`src/rtl/pipe_pkg.sv`:
```
// -----------------------------------------------------------------------------
// pipe_pkg
// Shared definitions for the pipeline stage register family:
//   - EX/MEM payload field offsets/widths and the resulting bundle width
//   - strobe mask for the EX/MEM instance (is_mem_cmd must not re-fire on stall)
//   - occupancy state encoding used by pipe_stage_skid
//   - pack/unpack helpers for the EX/MEM bundle
// -----------------------------------------------------------------------------
package pipe_pkg;

   localparam int EXMEM_W        = 55;
   localparam int INST_LSB       = 39;
   localparam int RES_LSB        = 23;
   localparam int STORE_LSB      = 7;
   localparam int WR_EN_BIT      = 6;
   localparam int MEM_STORE_BIT  = 5;
   localparam int IS_MEM_CMD_BIT = 4;
   localparam int WB_SEL_BIT     = 3;
   localparam int WADDR_LSB      = 0;
   localparam int FIELD16_W      = 16;
   localparam int WADDR_W        = 3;

   localparam logic [EXMEM_W-1:0] EXMEM_STROBE_MASK =
      {{(EXMEM_W-1){1'b0}}, 1'b1} << IS_MEM_CMD_BIT;

   // Number of held entries; TWO only reachable with the skid slot enabled.
   typedef enum logic [1:0] {
      OCC_EMPTY = 2'd0,
      OCC_ONE   = 2'd1,
      OCC_TWO   = 2'd2
   } occ_state_e;

   typedef struct packed {
      logic [FIELD16_W-1:0] inst;
      logic [FIELD16_W-1:0] res;
      logic [FIELD16_W-1:0] store;
      logic                 wr_en;
      logic                 mem_store;
      logic                 is_mem_cmd;
      logic                 wb_sel;
      logic [WADDR_W-1:0]   waddr;
   } exmem_t;

   function automatic logic [EXMEM_W-1:0] exmem_pack(
      input logic [FIELD16_W-1:0] inst,
      input logic [FIELD16_W-1:0] res,
      input logic [FIELD16_W-1:0] store,
      input logic                 wr_en,
      input logic                 mem_store,
      input logic                 is_mem_cmd,
      input logic                 wb_sel,
      input logic [WADDR_W-1:0]   waddr
   );
      logic [EXMEM_W-1:0] p;
      p = {EXMEM_W{1'b0}};
      p[INST_LSB  +: FIELD16_W] = inst;
      p[RES_LSB   +: FIELD16_W] = res;
      p[STORE_LSB +: FIELD16_W] = store;
      p[WR_EN_BIT]              = wr_en;
      p[MEM_STORE_BIT]          = mem_store;
      p[IS_MEM_CMD_BIT]         = is_mem_cmd;
      p[WB_SEL_BIT]             = wb_sel;
      p[WADDR_LSB +: WADDR_W]   = waddr;
      return p;
   endfunction

   function automatic exmem_t exmem_unpack(input logic [EXMEM_W-1:0] p);
      exmem_t f;
      f.inst       = p[INST_LSB  +: FIELD16_W];
      f.res        = p[RES_LSB   +: FIELD16_W];
      f.store      = p[STORE_LSB +: FIELD16_W];
      f.wr_en      = p[WR_EN_BIT];
      f.mem_store  = p[MEM_STORE_BIT];
      f.is_mem_cmd = p[IS_MEM_CMD_BIT];
      f.wb_sel     = p[WB_SEL_BIT];
      f.waddr      = p[WADDR_LSB +: WADDR_W];
      return f;
   endfunction

endpackage

```
`src/rtl/pipe_stage_skid_sat_counter.sv`:
```
// -----------------------------------------------------------------------------
// sat_counter
// Up-counter that sticks at its all-ones value.
//   clk    : clock
//   rst    : synchronous active-high reset, clears the count
//   inc_i  : count one this cycle
//   cnt_o  : current count (registered)
// -----------------------------------------------------------------------------
module sat_counter #(
   parameter int W = 16
) (
   input  logic         clk,
   input  logic         rst,
   input  logic         inc_i,
   output logic [W-1:0] cnt_o
);

   logic [W-1:0] cnt_q;
   logic [W-1:0] cnt_d;

   // Next count: increment unless already saturated.
   always_comb begin
      cnt_d = cnt_q;
      if (inc_i && (cnt_q != {W{1'b1}})) begin
         cnt_d = cnt_q + {{(W-1){1'b0}}, 1'b1};
      end else begin
         cnt_d = cnt_q;
      end
   end

   // Count register with synchronous reset.
   always_ff @(posedge clk) begin
      if (rst) begin
         cnt_q <= {W{1'b0}};
      end else begin
         cnt_q <= cnt_d;
      end
   end

   assign cnt_o = cnt_q;

endmodule

```
`src/rtl/pipe_stage_skid.sv`:
```
// -----------------------------------------------------------------------------
// pipe_stage_skid
// Valid/ready pipeline register with optional 2-entry skid buffer.
//   clk, rst   : clock, synchronous active-high reset
//   flush      : discard all held entries next cycle
//   in_valid / in_ready / in_data    : upstream handshake and payload
//   out_valid / out_ready / out_data : downstream handshake and payload
//                                      (strobe bits gated, zero when idle)
//   occupancy  : held entries (0..2)
//   stall_cnt  : saturating count of cycles with out_valid & ~out_ready
// With SKID_EN=1 in_ready comes straight from a flop; the skid slot S absorbs
// the one beat accepted while downstream stalls. With SKID_EN=0 there is a
// single slot and in_ready is combinational.
// -----------------------------------------------------------------------------
module pipe_stage_skid
   import pipe_pkg::*;
#(
   parameter int                   PAYLOAD_W   = EXMEM_W,
   parameter logic [PAYLOAD_W-1:0] STROBE_MASK = {PAYLOAD_W{1'b0}},
   parameter bit                   SKID_EN     = 1'b1,
   parameter int                   STALL_CNT_W = 16
) (
   input  logic                   clk,
   input  logic                   rst,
   input  logic                   flush,
   input  logic                   in_valid,
   output logic                   in_ready,
   input  logic [PAYLOAD_W-1:0]   in_data,
   output logic                   out_valid,
   input  logic                   out_ready,
   output logic [PAYLOAD_W-1:0]   out_data,
   output logic [1:0]             occupancy,
   output logic [STALL_CNT_W-1:0] stall_cnt
);

   logic                 mv_q, mv_d;
   logic [PAYLOAD_W-1:0] md_q, md_d;
   logic                 first_q, first_d;
   logic                 sv_q, sv_d;
   logic [PAYLOAD_W-1:0] sd_q, sd_d;
   logic                 in_ready_q, in_ready_d;

   logic       in_fire;
   logic       out_fire;
   logic       stall;
   occ_state_e state;

   assign in_ready  = SKID_EN ? in_ready_q : (~mv_q | out_ready);
   assign out_valid = mv_q;
   assign in_fire   = in_valid & in_ready;
   assign out_fire  = mv_q & out_ready;
   assign stall     = mv_q & ~out_ready;
   assign occupancy = {1'b0, mv_q} + {1'b0, sv_q};

   // Decode the held-entry state from the two valid bits.
   always_comb begin
      if (mv_q && sv_q) begin
         state = OCC_TWO;
      end else if (mv_q) begin
         state = OCC_ONE;
      end else begin
         state = OCC_EMPTY;
      end
   end

   // Next-state for both slots; flush wins over any transfer this cycle.
   always_comb begin
      mv_d    = mv_q;
      md_d    = md_q;
      first_d = first_q;
      sv_d    = sv_q;
      sd_d    = sd_q;
      if (flush) begin
         // Data registers are left alone; the bubble rule hides them.
         mv_d    = 1'b0;
         sv_d    = 1'b0;
         first_d = 1'b0;
      end else if (SKID_EN) begin
         case (state)
            OCC_EMPTY: begin
               if (in_fire) begin
                  mv_d    = 1'b1;
                  md_d    = in_data;
                  first_d = 1'b1;
               end else begin
                  mv_d    = 1'b0;
               end
            end
            OCC_ONE: begin
               if (out_ready) begin
                  if (in_fire) begin
                     md_d    = in_data;
                     first_d = 1'b1;
                  end else begin
                     mv_d    = 1'b0;
                     first_d = 1'b0;
                  end
               end else begin
                  // Stalled: head has now been shown once; park new beat in S.
                  first_d = 1'b0;
                  if (in_fire) begin
                     sv_d = 1'b1;
                     sd_d = in_data;
                  end else begin
                     sv_d = 1'b0;
                  end
               end
            end
            OCC_TWO: begin
               if (out_ready) begin
                  md_d    = sd_q;
                  sv_d    = 1'b0;
                  first_d = 1'b1;
               end else begin
                  first_d = 1'b0;
               end
            end
            default: begin
               mv_d    = 1'b0;
               sv_d    = 1'b0;
               first_d = 1'b0;
            end
         endcase
      end else begin
         sv_d = 1'b0;
         if (in_fire) begin
            mv_d    = 1'b1;
            md_d    = in_data;
            first_d = 1'b1;
         end else if (out_fire) begin
            mv_d    = 1'b0;
            first_d = 1'b0;
         end else if (stall) begin
            first_d = 1'b0;
         end else begin
            first_d = first_q;
         end
      end
   end

   // in_ready is registered: free exactly when the skid slot will be empty.
   always_comb begin
      in_ready_d = ~sv_d;
   end

   // Slot registers with synchronous reset.
   always_ff @(posedge clk) begin
      if (rst) begin
         mv_q       <= 1'b0;
         md_q       <= {PAYLOAD_W{1'b0}};
         first_q    <= 1'b0;
         sv_q       <= 1'b0;
         sd_q       <= {PAYLOAD_W{1'b0}};
         in_ready_q <= 1'b1;
      end else begin
         mv_q       <= mv_d;
         md_q       <= md_d;
         first_q    <= first_d;
         sv_q       <= sv_d;
         sd_q       <= sd_d;
         in_ready_q <= in_ready_d;
      end
   end

   // Presented payload: zero when idle, strobe bits only while first is set.
   always_comb begin
      if (mv_q) begin
         out_data = md_q & ~(STROBE_MASK & {PAYLOAD_W{~first_q}});
      end else begin
         out_data = {PAYLOAD_W{1'b0}};
      end
   end

   sat_counter #(
      .W (STALL_CNT_W)
   ) u_stall_cnt (
      .clk   (clk),
      .rst   (rst),
      .inc_i (stall),
      .cnt_o (stall_cnt)
   );

endmodule
```
`config.mk`:
```
export PLATFORM = asap7
export DESIGN_NAME = pipe_stage_skid
export DESIGN_NICKNAME = d
export VERILOG_FILES = /design/src/rtl/pipe_pkg.sv /design/src/rtl/pipe_stage_skid_sat_counter.sv /design/src/rtl/pipe_stage_skid.sv
export SDC_FILE = /design/constraint.sdc
export NUM_CORES = 1
export LEC_CHECK = 0
export CORE_ASPECT_RATIO = 0.7
export CORE_UTILIZATION = 55
export CORNER = TC
export DETAILED_ROUTE_END_ITERATION = 8
export DONT_BUFFER_PORTS = 1
export GPL_TIMING_DRIVEN = 0
export PLACE_DENSITY = 0.76
export SETUP_SLACK_MARGIN = 40.0
export SLEW_MARGIN = 20
export SYNTH_ARGS = -nofsm -noshare
export SYNTH_HDL_FRONTEND = slang
export SYNTH_SLANG_ARGS = --single-unit
```
`constraint.sdc`:
```
# times in ps, capacitances in fF
create_clock -name clk -period 285 [get_ports clk]
set_clock_uncertainty 10 [all_clocks]
set_input_delay 14.25 -clock clk [delete_from_list [all_inputs] [get_ports clk]]
set_output_delay 14.25 -clock clk [all_outputs]
set_load 0.5 [all_outputs]
```
Word-level counts from Yosys, hierarchy flattened
Index checks and enable logic that the tools add are counted.

Flip-flop bits (word level): 129. Bits of input ports: 60. Word-level logic and storage cells: 43.

Add/sub/neg operators: 2. Eq/ne operators: 6. Mux-type cells: 15. Bitwise operators: 6. Reductions and logical operators: 8.

Operator list (number): $mux 55 (4); $pmux 55 s3 (1); $add 16x1->16 const B (1); $ne 16x16->1 const B (1); $reduce_and 4->1 (2); $mux 1 (7); $ne 2x2->1 const B (3); $pmux 1 s3 (2); $not 1->1 (4); $reduce_and 3->1 (1); $reduce_bool 3->1 (1); $add 1x1->2 (1); $and 1x1->1 (2); $eq 2x1->1 const B (1); $eq 2x2->1 const B (1); $logic_and 1x1->1 (2); $logic_not 2->1 (1); $mux 2 (1); $reduce_or 2->1 (1).

Logic depth before layout (Yosys ltp)
Gate-level depths: netlist of run 1.

Depth after elaboration: 6. Depth in mapped cells: 7.

Hierarchy
A second synthesis of run 1 with hierarchy kept.

Cell total of the unflattened synthesis: 678. Area total of the unflattened synthesis: 93.458 um2.

By module, submodules not included: pipe_stage_skid (times used 1, cells each 583, area each 80.380 um2, sequential area each 32.951 um2); sat_counter (times used 1, cells each 95, area each 13.078 um2, sequential area each 4.666 um2).

Least setup slack after synthesis of run 1
OpenSTA, ideal clock, no wires.

Path type: reg2reg. Start point: reg u_stall_cnt.cnt_q[0], in the netlist u_stall_cnt.cnt_o[0]. End point: reg u_stall_cnt.cnt_q[15], in the netlist u_stall_cnt.cnt_o[15]. Setup time: 21.6 ps. Arrival: 267.0 ps. Data required time: 253.4 ps. Setup slack: -13.5 ps. Stages on the path, launching flop included: 7. Path buffers: 1. Clock period less this slack: 298.5 ps. Cells stage by stage: DFFHQNx1 -> BUFx6f -> OR4x2 -> OR4x2 -> OR3x1 -> OR4x1 -> AOI21x1.

Word-level cells in the longest chain between the ends: 2. Elaborated cells on any way between the ends: 3. Those cells by class: 1 x add/sub; 1 x eq/ne; 1 x reduce/logical.

Ends and longest elaborated chain: start: declaration (line pipe_stage_skid_sat_counter.sv:18) `logic [W-1:0] cnt_q;`; start signal: assignment (line pipe_stage_skid_sat_counter.sv:34) `cnt_q <= {W{1'b0}};`; start signal: assignment (line pipe_stage_skid_sat_counter.sv:36) `cnt_q <= cnt_d;`; branches (longest 2 deep; another with $add 16x1->16).

Parallel ways; which one is timed is not known. A chain may end at the register's enable or synchronous reset.

Final worst setup path of run 1
Start point: reg mv_q, in the netlist out_valid. End point: reg sd_q[4].

Word-level cells in the longest chain between the ends: 4. Elaborated cells on any way between the ends: 5. Those cells by class: 1 x eq/ne; 2 x mux; 2 x reduce/logical.

Ends and longest elaborated chain: start: declaration (line pipe_stage_skid.sv:36) `logic mv_q, mv_d;`; start signal: assignment (line pipe_stage_skid.sv:156) `mv_q <= mv_d;`; $mux 1 / $logic_and 1x1->1 (equally long branches) (line pipe_stage_skid.sv:59, pipe_stage_skid.sv:57); $mux 2 (*) (line pipe_stage_skid.sv:57) `if (mv_q && sv_q) begin`; $eq 2x1->1 (*) (line pipe_stage_skid.sv:79) `case (state)`; $reduce_and 4->1 (no source line) (*); end signal: assignment (line pipe_stage_skid.sv:153) `sd_q <= {PAYLOAD_W{1'b0}};`; end: declaration (line pipe_stage_skid.sv:40) `logic [PAYLOAD_W-1:0] sd_q, sd_d;`.

Every way passes the cells marked *; elsewhere a longest branch is shown, timed or not.

==> results of run 1 <==
-- cells by family (layout without fill, tap and decap cells) --
logic type | Yosys count | after routing | share of synthesized area, %
and+or+nand+nor | 208 | 208 | 21.25
buffers and inverters | 82 | 425 | 6.211
AOI/OAI and AO/OA | 188 | 188 | 28.64
xor gates and xnor gates | 5 | 5 | 0.9326
DFF | 129 | 129 | 42.96
-- area by class of cell --
type,count,area [µm²],area share (%)
multi-input cells,401,51.77,36.94
well taps,76,2.216,1.581
flip-flops and latches,129,37.62,26.84
repair buffers,311,30.69,21.90
inverters,24,1.079,0.7698
plain buffers,58,11.10,7.916
clock inverters,9,0.7582,0.5409
clock buffers,23,4.928,3.516
-- cells in the final DEF, fill, tap and decap left out, drive strengths merged, types with 7 or more instances in the layout --
master	n
AO21	7
OA211	114
BUF	392
NAND2	113
DFFHQN	129
INV	33
AOI211	58
NOR2	60
OR4	8
OR2	9
-- power by group through the flow --
stage / clock (µW) / sequential (µW) / combinational, µW
2_1_floorplan: 0 / 596 / 76.0
3_3_place_gp: 0 / 597 / 84.7
3_5_place_dp: 0 / 597 / 85.8
4_1_cts: 611 / 583 / 164
5_1_grt: 634 / 589 / 212
6_report: 616 / 589 / 205
-- worst register-to-register path, stage delays in order, from the launching register on --
cell,delay (ps)
DFFHQNx1,49
BUFx3,24
BUFx6f,18
OR2x2,26
OR4x1,43
BUFx3,27
BUFx12f,24
BUFx12f,26
NAND2x2,12
OA211x2,28
-- per-stage QoR --
stage / instance area, µm² / setup slack (ps) / hold slack, ps / setup TNS [ps]
after floorplan: 91.55 / -12.82 / 23.65 / -24.59
after global placement: 93.76 / -21.22 / 23.89 / -187.8
after detailed placement: 93.76 / -21.48 / 23.96 / -411.6
after CTS: 127.8 / -13.21 / -46.76 / -547.1
after global routing: 140.2 / -22.15 / 3.078 / -1828
final: 140.2 / -17.27 / 6.155 / -953.1
-- worst max-delay path by stage --
| stage | startpoint | to | slack (ps) | depth (start not counted) |
|---|---|---|---|---|
| 4_1_cts | u_stall_cnt.cnt_o[0]$_SDFFE_PP0P_ | u_stall_cnt.cnt_o[15]$_SDFFE_PP0P_ | -13 | 6 |
| 3_5_place_dp | u_stall_cnt.cnt_o[0]$_SDFFE_PP0P_ | u_stall_cnt.cnt_o[15]$_SDFFE_PP0P_ | -21 | 6 |
| 6_report | out_valid$_SDFFE_PP0P_ | sd_q[4]$_SDFFE_PP0P_ | -17 | 9 |
| 3_3_place_gp | u_stall_cnt.cnt_o[0]$_SDFFE_PP0P_ | u_stall_cnt.cnt_o[15]$_SDFFE_PP0P_ | -21 | 6 |
| 2_1_floorplan | u_stall_cnt.cnt_o[0]$_SDFFE_PP0P_ | u_stall_cnt.cnt_o[15]$_SDFFE_PP0P_ | -13 | 6 |
| 5_1_grt | out_valid$_SDFFE_PP0P_ | sd_q[4]$_SDFFE_PP0P_ | -22 | 9 |
-- what timing repair did --
item,4_1_cts,5_1_grt
setup endpoints to repair,180,184
hold buffers,157,78
pin swaps,40,37
resized for setup,222,80
endpoints found under the hold margin,123,103
cloned,24,7
setup buffers,30,15
-- per-layer routing --
layer / global-route usage [%] / vias to the layer above
M1: - / 2820
M2: 30.21 / 4281
M3: 24.93 / 649
M4: 4.551 / 107
M5: 3.718 / 0
M6: 0 / 0
M7: 0 / -
-- flip-flops by register name, indices dropped and copies added (netlist names) --
signal	count
in_ready	1
md_q	55
out_valid	1
sd_q	55
sv_q	1
u_stall_cnt.cnt_o	16
==> metrics.md, run 1 <==
| Metric | Value |
|---|---|
| Die ar. | 214.5 µm² |
| Sequential power share | between 40% and 50% |
| Clock group share of total power | 43.7% |
| DRC violations left | 0 |
| P_leak | 0.1618 µW |
| Mapped Area | 87.55 µm² |
| Final WS setup | -17.27 ps |
| Nets@finish | 1,002 |
| Ys Warns | 1 |
| Sw frac | 24.85% |
| Syn Nets | 672 |
| Tot Pwr | 1410 µW |
| P_sw | 350.4 µW |
| Final-report max-slew violation count | 0 |
| Die Span X | 17.08 µm |
| Largest net degree at the start of global routing | 17 |
| Worst EP required | 343 ps |
| Area leader, netlist | DFFHQNx1 |
| CTS buffer count | 17 |
| Vias per cell | 7.621 |
| M3 Wirelength | 1416 µm |
| Min Clock Period, post-route | 302.3 ps |
| I/O pin cnt | ~140 |
| Sequential cell area fraction in the yosys report | 42.96% |
| Crit path max-delay family | buffers and inverters |
| Worst reg2reg path endpoint | sd_q[4]$_SDFFE_PP0P_ |
| WL/cell | 2.657 µm |
| Buf/Inv on CP | 5 |
| Hold Path Depth | 5 |
| Top Metal Used | M5 |
| Share of post-route cells with drive strength above 1 | 69.42% |
| N_diodes | 0 |
| Core region area | approximately 150 µm² |
| Int Pwr | 1060 µW |
| Area grow syn2layout | 60.08% |
| Synth top area share | 42.96% |
| Register bit total from synthesis | 129 |
| Max-cap violations | 0 |
| RSZ-0062 raised after global routing | yes |
| M4 WL | 308 µm |
| CP Capture Type | flop |
| Worst Hold Launch | in_data[50] |
| Post-detail-place hpwl | 1320 µm |
| FILL cells | 440 |
| Max_slew headroom | just under 80% |
| Post-layout util | 91.00% |
| Top cells by area, synth | DFFHQNx1 (43%), OA211x2 (15%), AOI211x1 (12%) |
| Initial Utilization | 56.84% |
| CTS Buffer Depth | 2 |
| Drt first pass iters | 4 |
| CP Cell Sequence | BUFx3 > BUFx6f > OR2x2 > OR4x1 > BUFx3 > BUFx12f > BUFx12f > NAND2x2 > OA211x2 |
| Cell at the slowest stage of the critical path | DFFHQNx1 |
| Num rows | 38 |
| Crit path largest cell delay | between 40 and 50 ps |
| Actual slew at the worst max-slew pin | 67.67 ps |
| Endpoints failing hold | 0 |
| # port buffers | 0 |
| Reg2reg setup slack | -17 ps |
| Remaining antenna violation count after routing | 0 |
| Critical path class | flop to flop |
| CTS Root Cell | BUFx4 |
| Violated checks | negative setup slack |
| Period utilization | 106.1% |
| Top-count cell post-synth | DFFHQNx1 |
| CP startpoint kind | flop |
| TritonCTS clock tree | done |
| FMAX | approximately 3300 MHz |
| Die height | 12.56 µm |
| Grt ovf | 0 |
| Hold Path End | sd_q[50]$_SDFFE_PP0P_ |
| Crit-path max FO | 8 |
| Worst-path clk slew | 15 ps |
| Via Count | 7,857 |
| Ys flop type | DFFHQNx1 |
| Async SR Flop Fraction | 0% |
| Comb power frac | roughly 15% |
| Peak supply drop | approximately 6000 µV |
| Final Wtd Congestion | 0.5592 |
| DP Cell Count | 688 |
| H-tree levels | 4 |
| Final cell count without fillers | 1,031 |
| Wl on M2 | 936 µm |
| Reg-to-reg critical path startpoint | out_valid$_SDFFE_PP0P_ |
| Arrival time worst endpoint | 361 ps |
| Worst skew pair latency | 83 ps |
| Post-synthesis average cell area | 0.1431 µm² |
| Yosys cell types | 27 |
| Routed WL | around 2700 µm |
| First-iteration detailed-routing DRC count | 213 |
| Endpoints failing setup | 112 |
| Worst reg2reg path depth | 9 |
| Outcome | finished with violations |
| First-pass GRT wire length | roughly 3500 µm |
| Most frequent cells after synthesis | DFFHQNx1 (129), OA211x2 (114), NAND2x1 (113) |
| Number of global-route vias before repair | 6,782 |
| Gr usage total | 12.90% |
| Cells after Synth | slightly above 600 |
| Clock Sink Count | 129 |
| Pwr dens | 10,060 mW/mm² |
| HP Class | primary input to flop |
Power figures use the tool's default switching activity.
==> run 2: changes to the inputs <==
--- a/config.mk
+++ b/config.mk
@@ -8,3 +8,3 @@
 export CORE_ASPECT_RATIO = 0.7
-export CORE_UTILIZATION = 55
+export CORE_UTILIZATION = 35
 export CORNER = TC
@@ -13,3 +13,2 @@
 export GPL_TIMING_DRIVEN = 0
-export PLACE_DENSITY = 0.76
 export SETUP_SLACK_MARGIN = 40.0
==> constraint.sdc (replaced) <==
# times in ps, capacitances in fF
create_clock -name clk -period 285 [get_ports clk]
set_clock_uncertainty 10 [all_clocks]
set_input_delay 42.75 -clock clk [delete_from_list [all_inputs] [get_ports clk]]
set_output_delay 42.75 -clock clk [all_outputs]
set_load 0.5 [all_outputs]
==> metrics.md, run 2 (synthesis results as in run 1) <==
| Metric | Value |
|---|---|
| M4 WL | 184 µm |
| Most frequent CP cell | OR4x2 |
| RSZ-0062 raised after global routing | yes |
| First-iteration detailed-routing DRC count | 149 |
| Initial Utilization | 35.85% |
| Remaining antenna violation count after routing | 0 |
| M3 Wirelength | 1099 µm |
| CP Capture Type | flop |
| Core region area | 244.2 µm² |
| Outcome | finished with violations |
| Most common cell after layout, fill and taps aside | BUFx2 |
| # port buffers | 0 |
| Die Span X | 20.90 µm |
| Commonest cells after routing, fill and taps aside | BUFx2 (188), DFFHQNx1 (129), OA211x2 (114), NAND2x1 (65), AOI211x1 (58) |
| CP Cell Sequence | BUFx6f > OR4x2 > OR4x2 > OR3x1 > OR4x1 > AOI21x1 |
| Pwr dens | 10,860 mW/mm² |
| Via Count | between 6,000 and 7,000 |
| Max-cap violations | 0 |
| H-tree levels | 4 |
| Num rows | 48 |
| Area of the multi-input gates | approximately 48 µm² |
| CTS Root Cell | BUFx4 |
| Max_slew headroom | 79.56% |
| Post-detail-place hpwl | between 1500 and 2000 µm |
| Final WS setup | -8.264 ps |
| Worst EP required | approximately 340 ps |
| HP Class | primary input to flop |
| DRC violations left | 0 |
| Share of post-route cells with drive strength above 1 | 59.45% |
| Final Wtd Congestion | 0.5566 |
| Violated checks | negative setup slack |
| FMAX | 3410 MHz |
| Largest net degree at the start of global routing | 17 |
| Sequential cell area | 37.62 µm² |
| CP startpoint kind | flop |
| Worst-path clk slew | 15 ps |
| Worst skew pair latency | 84 ps |
| Cell at the slowest stage of the critical path | OR4x2 |
| P_leak | 0.1403 µW |
| Critical path class | flop to flop |
| Area grow syn2layout | 45.93% |
| CTS buffer count | 17 |
| Arrival time worst endpoint | 351 ps |
| WL/cell | 2.435 µm |
| Die ar. | 318.4 µm² |
| I/O pin cnt | 135 |
| Crit path max-delay family | simple AND/OR/NAND/NOR gates |
| TritonCTS clock tree | done |
| Period utilization | 102.9% |
| Post-layout util | a little over half |
| WHS | 4.980 ps |
| Min Clock Period, post-route | just under 300 ps |
| Crit path largest cell delay | approximately 53 ps |
| Final-report max-slew violation count | 0 |
| Die height | 15.23 µm |
| N_diodes | 0 |
| Routed WL | between 2000 and 2500 µm |
| Endpoints failing hold | 0 |
| First-pass GRT wire length | 3531 µm |
| Buf/Inv on CP | 1 |
| Endpoints failing setup | 14 |
| FILL cells | 1,144 |
| Wl on M2 | 1032 µm |
| Drt first pass iters | 4 |
| Clock Sink Count | 129 |
| Grt ovf | 0 |
| Vias per cell | ~7 |
| Dpl ws | -22.51 ps |
| Number of global-route vias before repair | 6,595 |
| Crit-path max FO | 3 |
| CTS Buffer Depth | 2 |
| Nets@finish | 925 |
| Actual slew at the worst max-slew pin | approximately 65 ps |
| Gr usage total | 8.898% |
| Peak supply drop | 4322 µV |
## run 2: final timing paths
path | depth (start not counted) | endpoint | startpoint | slack, ps
setup / recovery | 6 | u_stall_cnt.cnt_o[15]$_SDFFE_PP0P_ | u_stall_cnt.cnt_o[0]$_SDFFE_PP0P_ | -8
hold / removal | 3 | sd_q[4]$_SDFFE_PP0P_ | in_data[4] | 5
setup reg to reg | 6 | u_stall_cnt.cnt_o[15]$_SDFFE_PP0P_ | u_stall_cnt.cnt_o[0]$_SDFFE_PP0P_ | -8
hold reg to reg | 1 | u_stall_cnt.cnt_o[15]$_SDFFE_PP0P_ | u_stall_cnt.cnt_o[15]$_SDFFE_PP0P_ | 49
## run 2: metrics by stage
step	std cells	setup TNS [ps]	area, µm²	total power [µW]
2_1_floorplan	612	-24.59	91.55	671.6
3_3_place_gp	708	-644.3	94.35	683.5
3_5_place_dp	708	-604.6	94.35	684.9
4_1_cts	936	-170.2	122.5	1380
5_1_grt	974	-897.4	127.8	1419
6_report	974	-23.75	127.8	1387
## run 2: where the power goes
part,switching (µW),total (µW),internal (µW)
Clock,254,642,388
Sequential,17.2,581,563
Combinational,70.6,164,93.7
Total,342,1390,1050
## run 2: worst reg2reg max path: stages (launching register included)
cell	delay, ps
DFFHQNx1	52
BUFx6f	21
OR4x2	50
OR4x2	53
OR3x1	37
OR4x1	42
AOI21x1	13
## run 2: repair_timing
| item | in CTS | in global routing |
|---|---|---|
| setup buffers | 24 | 18 |
| hold buffers | 156 | 15 |
| endpoints found under the setup margin | 181 | 185 |
| cloned | 16 | 5 |
| hold endpoints to repair | 116 | 15 |
| resized for setup | 139 | 50 |
| pin swaps | 15 | 23 |
## run 2: area by class of cell
class / count / share of cell area [%]
clock buffer: 22 / 3.880
tap: 96 / 2.191
timing repair buffer: 234 / 16.76
buffer: 58 / 8.171
sequential: 129 / 29.44
inverter: 24 / 0.8901
clock inverter: 10 / 1.107
multi-input combinational: 401 / 37.56
## run 2: layer usage
layer / share of wire, % / GRT usage [%] / vias up
M1: - / - / 2667
M2: 44 / 21.57 / 3812
M3: 46 / 16.90 / 381
M4: 7.8 / 2.985 / 87
M5: 2.3 / 1.907 / 0
M6: 0 / 0 / 0
M7: 0 / 0 / -
==> run 3: changes to the inputs <==
RECOVER_POWER = 100   (was not set)
SYNTH_HIERARCHICAL = 1   (was not set)
SYNTH_MINIMUM_KEEP_SIZE = 0   (was not set)
==> metrics.md, run 3 <==
| Metric | Value |
|---|---|
| Core region area | 263.2 µm² |
| Finished Cell Area | 138.1 µm² |
| Placed Area | 100.1 µm² |
| CP startpoint kind | flop |
| First-pass GRT wire length | 4076 µm |
| Yosys cell types | 28 |
| Worst EP required | approximately 340 ps |
| Peak supply drop | 3830 µV |
| H-tree levels | 4 |
| Crit-path max FO | 10 |
| HP Class | primary input to flop |
| Sequential cell area | around 38 µm² |
| # port buffers | 0 |
| Mapped Area | between 90 and 100 µm² |
| CTS buffer count | 17 |
| Most frequent cells after synthesis | DFFHQNx1 (129), NAND2x1 (110), NOR2x1 (67) |
| Sequential cell area fraction in the yosys report | 40.25% |
| Worst skew pair latency | about 84 ps |
| Die ar. | 337.4 µm² |
| Remaining antenna violation count after routing | 0 |
| Dpl ws | -10.17 ps |
| Clock Sink Count | 129 |
| Final Wtd Congestion | 0.5637 |
| First-iteration detailed-routing DRC count | 96 |
| DRC violations left | 0 |
| Commonest cells after routing, fill and taps aside | BUFx2 (196), DFFHQNx1 (129), NAND2x1 (70), NOR2x2 (65) |
| Endpoints failing setup | 166 |
| RSZ-0062 raised after global routing | yes |
| Area of the multi-input gates | 55.71 µm² |
| Synth top area share | 40.25% |
| Ys Warns | 33 |
| Top cells by area, synth | DFFHQNx1 (40%), AOI211x1 (10%), NAND2x1 (10%) |
| Vias per cell | about 7.3 |
| Violated checks | negative setup slack |
| Final-report max-slew violation count | 0 |
| Die Span X | ~22 µm |
| Grt ovf | 0 |
| Syn Nets | 738 |
| Nets@finish | around 1,000 |
| P_leak | 0.1439 µW |
| Die height | roughly 16 µm |
| Ys flop type | DFFHQNx1 |
| Post-detail-place hpwl | 1713 µm |
| Number of global-route vias before repair | 7,432 |
| Setup tns final | -1722 ps |
| Final WS setup | -18.71 ps |
| CTS Root Cell | BUFx4 |
| Min Clock Period, post-route | around 300 ps |
| Gr usage total | slightly below 10% |
| TritonCTS clock tree | done |
| N_diodes | 0 |
| Period utilization | 106.6% |
| Largest net degree at the start of global routing | 17 |
| Pwr dens | 10,370 mW/mm² |
| Area leader, netlist | DFFHQNx1 |
| CTS Buffer Depth | 2 |
| Critical path class | flop to flop |
| Via Count | 7,742 |
| WL/cell | approximately 2.6 µm |
| Arrival time worst endpoint | around 360 ps |
| CP Capture Type | flop |
| I/O pin cnt | 135 |
| Post-synthesis average cell area | 0.1378 µm² |
| Share of post-route cells with drive strength above 1 | 55.54% |
| Actual slew at the worst max-slew pin | 85.99 ps |
| Outcome | finished with violations |
| Worst-path clk slew | 15 ps |
| Initial Utilization | 35.51% |
| Most common cell after layout, fill and taps aside | BUFx2 |
| Num rows | 50 |
| Post-layout util | 52.48% |
| Register bit total from synthesis | 129 |
| Max-cap violations | 0 |
| Drt first pass iters | 4 |
| Area grow syn2layout | 47.77% |
| Max_slew headroom | roughly 73% |
| Async SR Flop Fraction | 0% |
| Cells after Synth | 678 |
| Routed WL | 2706 µm |
| Top-count cell post-synth | DFFHQNx1 |
| Endpoints failing hold | 0 |
| FILL cells | 1,203 |
| FMAX | ~3300 MHz |
run 3: cell type report:
type / count / area share (%)
buffer: 68 / 8.457
clock buffer: 29 / 4.075
clock inverter: 3 / 0.2006
inverter: 25 / 0.8868
multi-input combinational: 457 / 40.34
sequential: 129 / 27.24
tap: 100 / 2.111
timing repair buffer: 245 / 16.69
run 3: per-layer routing:
layer	vias up	wire length, µm	global-route usage (%)
M2	4217	1164	24.64
M1	2904	-	-
M7	-	0	0
M3	528	1193	17.59
M4	93	264	3.108
M5	0	84	2.506
M6	0	0	0
run 3: worst paths after layout:
check / start / to / slack, ps / cells after the start
worst max-delay path: out_valid$_SDFFE_PP0P_ / sd_q[53]$_SDFFE_PP0P_ / -19 / 7
worst min-delay path: rst / u_stall_cnt/cnt_o[7]$_SDFFE_PP0P_ / 7 / 3
worst max register to register: out_valid$_SDFFE_PP0P_ / sd_q[53]$_SDFFE_PP0P_ / -19 / 7
worst min register to register: md_q[21]$_SDFFE_PP0P_ / md_q[21]$_SDFFE_PP0P_ / 53 / 1
run 3: logic make-up (layout without fill, tap and decap cells):
family / Yosys count / count (layout) / share of synthesized area (%)
xor+xnor: 14 / 14 / 2.543
buf+inv: 93 / 370 / 6.849
compound gates: 117 / 117 / 17.93
flops: 129 / 129 / 40.25
simple gates: 325 / 326 / 32.43
run 3: power breakdown:
part	total, µW	switching [µW]	internal (µW)
registers	588	23.3	565
logic	207	93.2	113
clock network	637	229	408
total	1430	346	1090
run 3: worst max-delay path, cell delays in order, from the launching register on:
cell	delay [ps]
DFFHQNx1	58
BUFx3	27
OR2x2	28
OR5x1	58
BUFx6f	32
BUFx12f	28
NAND2x2	12
OA211x2	28
run 3: what timing repair did:
action	CTS	global route
hold buffers	170	2
resized for setup	218	40
pin swaps	17	8
endpoints found under the hold margin	119	2
gates cloned	23	3
setup buffers	38	10
setup endpoints to repair	180	185
run 3: stage by stage:
step	power, µW	hold WS (ps)	instances
floorplan	680.1	47.53	678
global placement	693.3	49.21	778
detailed placement	695.1	48.92	778
CTS	1424	0.1359	1041
global route	1463	2.533	1056
finish	1431	6.764	1056
